### config.mk
export PLATFORM = ihp-sg13g2
export DESIGN_NAME = main_clasificador
export DESIGN_NICKNAME = d
export VERILOG_FILES = /design/src/rtl/main_clasificador_pkg.sv /design/src/rtl/main_clasificador_fifo.sv /design/src/rtl/main_clasificador.sv
export SDC_FILE = /design/constraint.sdc
export NUM_CORES = 1
export LEC_CHECK = 0
export ABC_AREA = 1
export BUFFER_PORTS_ARGS = -buffer_cell sg13g2_buf_2
export CORE_MARGIN = 24
export CORE_UTILIZATION = 55
export CTS_CLUSTER_DIAMETER = 50
export DETAILED_ROUTE_END_ITERATION = 10
export GPL_TIMING_DRIVEN = 0
export PLACE_DENSITY = 0.8
export SLEW_MARGIN = 40
export SYNTH_ARGS = -nofsm -noshare
export SYNTH_HDL_FRONTEND = slang
export SYNTH_SLANG_ARGS = --single-unit
export TNS_END_PERCENT = 20
### constraint.sdc
create_clock -name clk -period 1.4 [get_ports clk]
set_input_delay 0.07 -clock clk [delete_from_list [all_inputs] [get_ports clk]]
set_output_delay 0.07 -clock clk [all_outputs]
set_load 0.01 [all_outputs]
### src/rtl/main_clasificador_pkg.sv
// main_clasificador_pkg: shared widths and defaults for the main FIFO, VC FIFOs and routing arbiter
package main_clasificador_pkg;
  localparam int DATA_W         = 6;
  localparam int MAIN_DEPTH     = 4;
  localparam int MAIN_AF_THRESH = 3;
  localparam int MAIN_VC_SEL    = 5;
endpackage

### src/rtl/main_clasificador_fifo.sv
// fifo_main: circular FIFO with occupancy counter, status flags and sticky overflow error
module fifo_main
  import main_clasificador_pkg::*;
#(
  parameter int DEPTH     = MAIN_DEPTH,
  parameter int AF_THRESH = MAIN_AF_THRESH
) (
  input  logic              clk,
  input  logic              reset,
  input  logic [DATA_W-1:0] wr_data,
  input  logic              push,
  input  logic              pop,
  output logic [DATA_W-1:0] head,
  output logic              empty,
  output logic              full,
  output logic              almost_full,
  output logic              error
);
  localparam int AW = $clog2(DEPTH);
  localparam int CW = AW + 1;
  logic [DATA_W-1:0] mem_q [DEPTH];
  logic [AW-1:0] wr_ptr_q, wr_ptr_d, rd_ptr_q, rd_ptr_d;
  logic [CW-1:0] cnt_q, cnt_d;
  logic err_q, err_d, wr, rd;
  always_comb begin
    empty       = cnt_q == '0;
    full        = cnt_q == CW'(DEPTH);
    almost_full = cnt_q >= CW'(AF_THRESH);
    error       = err_q;
    head        = mem_q[rd_ptr_q];
    wr          = push & ~full;
    rd          = pop & ~empty;
    wr_ptr_d    = wr ? wr_ptr_q + AW'(1) : wr_ptr_q;
    rd_ptr_d    = rd ? rd_ptr_q + AW'(1) : rd_ptr_q;
    cnt_d       = (wr & ~rd) ? cnt_q + CW'(1) : (rd & ~wr) ? cnt_q - CW'(1) : cnt_q;
    err_d       = err_q | (push & full);
  end
  always_ff @(posedge clk or posedge reset) begin
    if (reset) begin
      wr_ptr_q <= '0;
      rd_ptr_q <= '0;
      cnt_q    <= '0;
      err_q    <= 1'b0;
    end else begin
      wr_ptr_q <= wr_ptr_d;
      rd_ptr_q <= rd_ptr_d;
      cnt_q    <= cnt_d;
      err_q    <= err_d;
    end
  end
  // storage needs no reset: occupancy alone decides what is valid
  always_ff @(posedge clk) if (wr) mem_q[wr_ptr_q] <= wr_data;
endmodule

### src/rtl/main_clasificador.sv
// main_clasificador: main FIFO steering head words to VC0/VC1 by a data bit under back-pressure
module main_clasificador
  import main_clasificador_pkg::*;
#(
  parameter int DEPTH      = MAIN_DEPTH,
  parameter int AF_THRESH  = MAIN_AF_THRESH,
  parameter int VC_SEL_BIT = MAIN_VC_SEL
) (
  input  logic              clk,
  input  logic              reset,
  input  logic [DATA_W-1:0] data_in,
  input  logic              push_main,
  input  logic              VC0_almost_full,
  input  logic              VC1_almost_full,
  output logic              VC0_push,
  output logic              VC1_push,
  output logic [DATA_W-1:0] VC0_data,
  output logic [DATA_W-1:0] VC1_data,
  output logic              main_empty,
  output logic              main_full,
  output logic              main_almost_full,
  output logic              error_main
);
  logic [DATA_W-1:0] head, vc0_data_q, vc0_data_d, vc1_data_q, vc1_data_d;
  logic vc0_push_q, vc0_push_d, vc1_push_q, vc1_push_d, sel, pop;
  fifo_main #(.DEPTH(DEPTH), .AF_THRESH(AF_THRESH)) u_fifo (
    .clk        (clk),
    .reset      (reset),
    .wr_data    (data_in),
    .push       (push_main),
    .pop        (pop),
    .head       (head),
    .empty      (main_empty),
    .full       (main_full),
    .almost_full(main_almost_full),
    .error      (error_main)
  );
  // a blocked head stalls everything behind it, keeping strict order
  always_comb begin
    sel        = head[VC_SEL_BIT];
    pop        = ~main_empty & ~(sel ? VC1_almost_full : VC0_almost_full);
    vc0_push_d = pop & ~sel;
    vc1_push_d = pop & sel;
    vc0_data_d = vc0_push_d ? head : vc0_data_q;
    vc1_data_d = vc1_push_d ? head : vc1_data_q;
  end
  always_ff @(posedge clk or posedge reset) begin
    if (reset) begin
      vc0_push_q <= 1'b0;
      vc1_push_q <= 1'b0;
      vc0_data_q <= '0;
      vc1_data_q <= '0;
    end else begin
      vc0_push_q <= vc0_push_d;
      vc1_push_q <= vc1_push_d;
      vc0_data_q <= vc0_data_d;
      vc1_data_q <= vc1_data_d;
    end
  end
  assign VC0_push = vc0_push_q;
  assign VC1_push = vc1_push_q;
  assign VC0_data = vc0_data_q;
  assign VC1_data = vc1_data_q;
endmodule

==> results of run 1 <==
==> stage by stage <==
step / std cells / instance area (um^2) / utilization / hold slack [ps]
4_1_cts: 275 / 4370 / 0.671 / 33.9
2_1_floorplan: 225 / 3900 / - / 203
6_report: 276 / 4390 / 0.673 / 47.3
3_5_place_dp: 264 / 4230 / 0.649 / 265
5_1_grt: 276 / 4390 / 0.673 / 27.9
3_3_place_gp: 253 / 4150 / 0.637 / 267
==> kinds of logic (layout without fill, tap and decap cells) <==
family	count (synthesis)	in the layout	synth area share
other	1	24	0.00195
muxes	11	11	0.0535
and+or+nand+nor	69	69	0.150
buffers and inverters	28	79	0.0627
AOI/OAI and AO/OA	41	41	0.105
xor gates and xnor gates	6	6	0.0233
DFF	46	46	0.604
==> timing repair <==
action,in CTS,in global routing
setup buffers,0,1
endpoints found under the setup margin,0,3
resized for setup,0,3
==> per-layer routing <==
metal,part of all wire,track usage
Metal4,0.031,0.00107
Metal3,0.42,0.0772
Metal2,0.55,0.142
Metal5,0.0022,0
==> cell type report <==
type / count / area (um^2)
repair buffers: 40 / 343
inverters: 20 / 125
multi-input cells: 127 / 1240
flip-flops and latches: 46 / 2260
plain buffers: 8 / 109
tie cells: 24 / 174
fillers: 315 / 2130
clock inverters: 2 / 10.9
clock buffers: 9 / 131
==> cell usage after synthesis (3+ instances only) <==
| cell | number | share of area |
|---|---|---|
| a21oi_1 | 10 | 0.024 |
| mux2_1 | 11 | 0.054 |
| dfrbpq_1 | 46 | 0.60 |
| nand3_1 | 9 | 0.022 |
| nand2_1 | 48 | 0.093 |
| inv_1 | 15 | 0.022 |
| xnor2_1 | 5 | 0.019 |
| nor2_2 | 5 | 0.015 |
| inv_2 | 3 | 0.0058 |
| a22oi_1 | 5 | 0.015 |
| o21ai_1 | 24 | 0.058 |
==> sequential cells by signal (all words and copies together) (netlist names), 2 cells and up <==
signal,cells
u_fifo.wr_ptr_q,2
VC1_data,6
u_fifo.rd_ptr_q,2
u_fifo.cnt_q,3
u_fifo.mem_q,24
VC0_data,6
==> critical path, stage by stage (launching register included) <==
cell and delay, ps:
dfrbpq_1 220, nor2_2 60, inv_2 50, nor2_2 50, nor2_2 140, inv_2 70, nor2_2 120, nand2_2 100
buf_4 100, buf_1 160, o21ai_1 120
==> power breakdown <==
part | total, W | switching, W | internal, W
combinational | 0.00147 | 0.000786 | 0.000686
sequential | 0.00282 | 0.000224 | 0.00260
clock | 0.000512 | 0.000271 | 0.000240
==> worst max-delay path by stage <==
| stage | startpoint | to | slack [ps] | cells after the start |
|---|---|---|---|---|
| finish | u_fifo.cnt_q[0] | u_fifo.mem_q[1][0] | 90 | 10 |
| CTS | u_fifo.rd_ptr_q[1] | u_fifo.cnt_q[0] | 30 | 8 |
| global placement | u_fifo.rd_ptr_q[1] | VC0_data[3] | 250 | 7 |
| floorplan | u_fifo.rd_ptr_q[1] | VC0_data[0] | 380 | 7 |
| detailed placement | u_fifo.rd_ptr_q[1] | u_fifo.cnt_q[0] | 70 | 8 |
| global route | u_fifo.cnt_q[1] | u_fifo.mem_q[1][0] | 10 | 10 |
==> impl_metrics.toml, run 1 <==
[global_routing]
gr-usage-all-layers = 0.0530
grt_pass1_vias = 1546
grt_start_max_net_pins = 9
grt_pass1_wl_mm = 9.91
antenna_found_initial = 0
gr-total-overflow = 0

[detailed_routing]
wl_metal2_mm = 3.41
drtIter0Drc = 86
dr.pass1.iters = 4
routed_wl_mm = 6.25
metal3_length_mm = 2.64
wl_metal4_um = 194
postRouteAntennaNets = 0
viasPerCell = 5.53
vias = 1527
drc = 0
routedWlPerCell_um = 22.7

[flow_run]
drv_cap = 0

[sta]
timing.final.ws_setup_ps = 91.2
finalHoldViolCount = 0
fin_crit_ps = 1310
max_freq_mhz = 764
fin_crit_sh = 0.935
slew_violations = 0
tns_ps = 0
rsz0062_at_grt = "no"
max-slew-margin-rel = 0.916
finClkSkew_ps = 6.43
drv_fanout = 0
worst_pin_slew_ps = 210
setup_viol = 0

[finish]
nNetsFinal = 287
antennaDiodeCount = 0
areaGrowthSynthToFinish_pct = 17.6
layout_common_cells = "nand2_1, dfrbpq_1, buf_2"
final_common_cell = "nand2_1"
drive_above_1_share = 0.217

[place]
portBuffers = 28
post-place-ws_ps = 69.4
place_hpwl_mm = 4.82
place.gp.congestion = 0.500

[pwr]
vdd_drop_max_v = 0.00871
p_per_area_nw_per_um2 = 1100
finalPower_w = 0.00481
p_leak_nw = 160

[critical_path]
critPathArrivalTime_ps = 1400
path_max_fanout = 8
required_ps = 1500
critical_path_class = "register to register"
start_kind = "register"
worst_r2r_endpoint = "u_fifo.mem_q[1][0]"
cp-end-kind = "register"
rrSetupSlack_ps = 90
rr_worst_depth = 10
rr_startpoint = "u_fifo.cnt_q[0]"

[synthesis]
ys_warn_count = 1
ys_seq_area_frac = 0.604
syn_avg_cell_area_um2 = 18.5
ys_seq_elements = 46
netlist_area_um2 = 3730
yosys.cell_types.count = 25
syn_inst = 202
synth_flop_cell = "dfrbpq_1"

[clock_tree]
postCtsHoldBufs = 0
clock-root-buffer = "buf_4"
tritoncts = "done"
worstSkewPairLatency_ps = 230
cts_buffers = 9
clk_pin_slew_ps = 40
cts.sinks = 46
cts.path.max_buffers = 2
htreeDepth = 3

[floorplan]
die-area_um2 = 17000
core_region_area_um2 = 6520
dieHeight_um = 130
taps = 0
num_rows = 21
io_pins = 29
fp.dieW_um = 130
start_util = 0.573

[run_status]
status = "completed"

[hold_path]
whs_path_depth = 2
hp-class = "input port to register"
hold_end = "u_fifo.error"
hold_path_startpoint = "push_main"
(Power assumes the default switching activity.)
==> run 2, diff against run 1 <==
SYNTH_HIERARCHICAL = 1   (was default)
==> run 2 against run 1 <==
Wire length is 13% higher. Setup slack worse by 72 ps. Clock power rose by 13%. Critical path depth grew 3. Final cell count up 23%. Sequential power barely moved. Fmax decreased by 5.2%. Hold slack worse by 32 ps. Register-to-register slack got worse by 70 ps. Die area rose by 2.6%. First-iteration DRC count is 43% higher. Highest routed layer is now Metal4.
==> impl_metrics.toml, run 2 <==
[clock_tree]
cts.sinks = 46
htreeDepth = 3
clk_pin_slew_ps = 50
tritoncts = "done"
worstSkewPairLatency_ps = 230
postCtsHoldBufs = 0
cts_buffers = 9
cts.path.max_buffers = 2
clock-root-buffer = "buf_4"

[critical_path]
cp-startpoint = "u_fifo/rd_ptr_q[0]"
cp-end-kind = "register"
critPathArrivalTime_ps = 1490
cp_slowest_cell = "dfrbpq_2"
rr_startpoint = "u_fifo/rd_ptr_q[0]"
required_ps = 1510
critical_path_class = "register to register"
rrSetupSlack_ps = 20
slowest_delay_ps = 230
crit_chain = "inv_4, buf_8, nand2_2, a22oi_1, buf_8, buf_1, a21oi_2, a21o_1, nand2_2, nand2_2, nor2b_1, nor2b_1, nor2_1"
path_max_fanout = 6
crit_top_cell = "nand2_2"
start_kind = "register"

[floorplan]
io_pins = 29
core_region_area_um2 = 6670
die-area_um2 = 17400
num_rows = 21
start_util = 0.583
taps = 0
dieHeight_um = 132
fp.dieW_um = 132

[sta]
setup_viol = 0
finalHoldViolCount = 0
fin_crit_ps = 1380
drv_fanout = 0
slew_violations = 0
max-slew-margin-rel = 0.832
worst_pin_slew_ps = 420
rsz0062_at_grt = "yes"
fin_crit_sh = 0.986
max_freq_mhz = 724
finClkSkew_ps = 9.93

[detailed_routing]
postRouteAntennaNets = 0
dr.pass1.iters = 4
routed_wl_mm = 7.07
drtIter0Drc = 123
drc = 0
metal3_length_mm = 3.18
wl_metal2_mm = 3.77
routedWlPerCell_um = 20.9
viasPerCell = 5.26
wl_metal4_um = 114
vias = 1783

[flow_run]
drv_cap = 0

[synthesis]
ys_seq_elements = 46
synth_flop_cell = "dfrbpq_1"
yosysTopAreaCell = "dfrbpq_1"
yosysMostFrequentCell = "nand2_1"
yosys.cell_types.count = 25
syn_avg_cell_area_um2 = 15.7
syn_inst = 248
synth_area_leaders = "dfrbpq_1, nand2_1, a21oi_1"
ys_seq_area_frac = 0.580
netlist_area_um2 = 3880
ys_warn_count = 4
synth_commonest_cells = "nand2_1, dfrbpq_1, inv_1, a21oi_1"
synth.top_cell.area_share = 0.580

[finish]
largest_register_ffs = 24
post-route-util = 0.714
fill_cells = 323
drive_above_1_share = 0.192
nNetsFinal = 345
areaGrowthSynthToFinish_pct = 22.6
multi_input_area_um2 = 1440
antennaDiodeCount = 0
ff_latch_area_um2 = 2260
final_common_cell = "nand2_1"
top_register = "u_fifo/mem_q"
fin_cells = 339
layout_common_cells = "nand2_1, dfrbpq_1, buf_2"

[hold_path]
hp-class = "input port to register"
hold_path_startpoint = "data_in[2]"

[global_routing]
grt_pass1_wl_mm = 10.9
grt_pass1_vias = 1789
gr-total-overflow = 0
grt_start_max_net_pins = 9
gr-usage-all-layers = 0.0552
antenna_found_initial = 0

[pwr]
p_leak_nw = 146
vdd_drop_max_v = 0.0214
finalPower_w = 0.00514
p_per_area_nw_per_um2 = 1080

[place]
place_hpwl_mm = 5.12
place.gp.congestion = 0.522
portBuffers = 28
dp.cells = 304

[run_status]
status = "completed"
[run 2: logic make-up after synthesis]
logic type                synth area share
AOI/OAI and AO/OA                   0.0747
xor gates and xnor gates            0.0112
buffers and inverters               0.0547
DFF                                  0.580
other                              0.00187
and+or+nand+nor                      0.277
[run 2: repair_timing]
action	4_1_cts	5_1_grt
setup buffers	8	12
resized for setup	6	2
endpoints found under the hold margin	0	0
setup endpoints to repair	11	12
pin swaps	5	4
[run 2: layer usage]
layer	vias to the layer above	GRT usage	part of all wire
Metal1	976	-	-
Metal2	784	0.138	0.53
Metal3	23	0.0887	0.45
Metal4	0	0	0.016
Metal5	-	0	0
[run 2: critical path, delay by kind of cell, from the launching register on]
family / cells / cell delay, ps
AO/OA/AOI/OAI: 3 / 360
AND/OR/NAND/NOR: 6 / 360
buffers and inverters: 4 / 310
flip-flops: 1 / 230
[run 2: path summary, 6_finish.rpt]
| check | cells past startpoint | endpoint |
|---|---|---|
| worst max-delay path | 13 | u_fifo/cnt_q[2] |
| worst min-delay path | 3 | u_fifo/mem_q[0][2] |
| worst max register to register | 13 | u_fifo/cnt_q[2] |
| worst min register to register | 1 | VC0_data[5] |
| max in group asynchronous | 3 | VC1_data[4] |
| min in group asynchronous | 3 | VC0_data[0] |
[run 2: cell type report]
type / instances / share of cell area
repair buffers: 53 / 0.0968
tie cells: 24 / 0.0366
inverters: 25 / 0.0404
clock buffers: 14 / 0.0351
clock inverters: 2 / 0.00229
flip-flops and latches: 46 / 0.474
plain buffers: 3 / 0.0118
multi-input cells: 172 / 0.303
[run 2: per-stage QoR]
stage	hold WS [ps]	setup TNS [ps]	cell area, um^2	worst slack (ps)
floorplan	167	-69.6	4100	-37.0
global placement	257	-999	4350	-249
detailed placement	259	-1010	4390	-231
CTS	11.1	-8.48	4660	-8.48
global route	10.0	-250	4760	-72.5
finish	15.6	0	4760	18.9
[run 2: power by group]
part | internal [W] | switching [W] | total [W]
sequential | 0.00259 | 0.000238 | 0.00283
combinational | 0.000759 | 0.000964 | 0.00172
clock | 0.000281 | 0.000300 | 0.000581
total | 0.00363 | 0.00150 | 0.00514
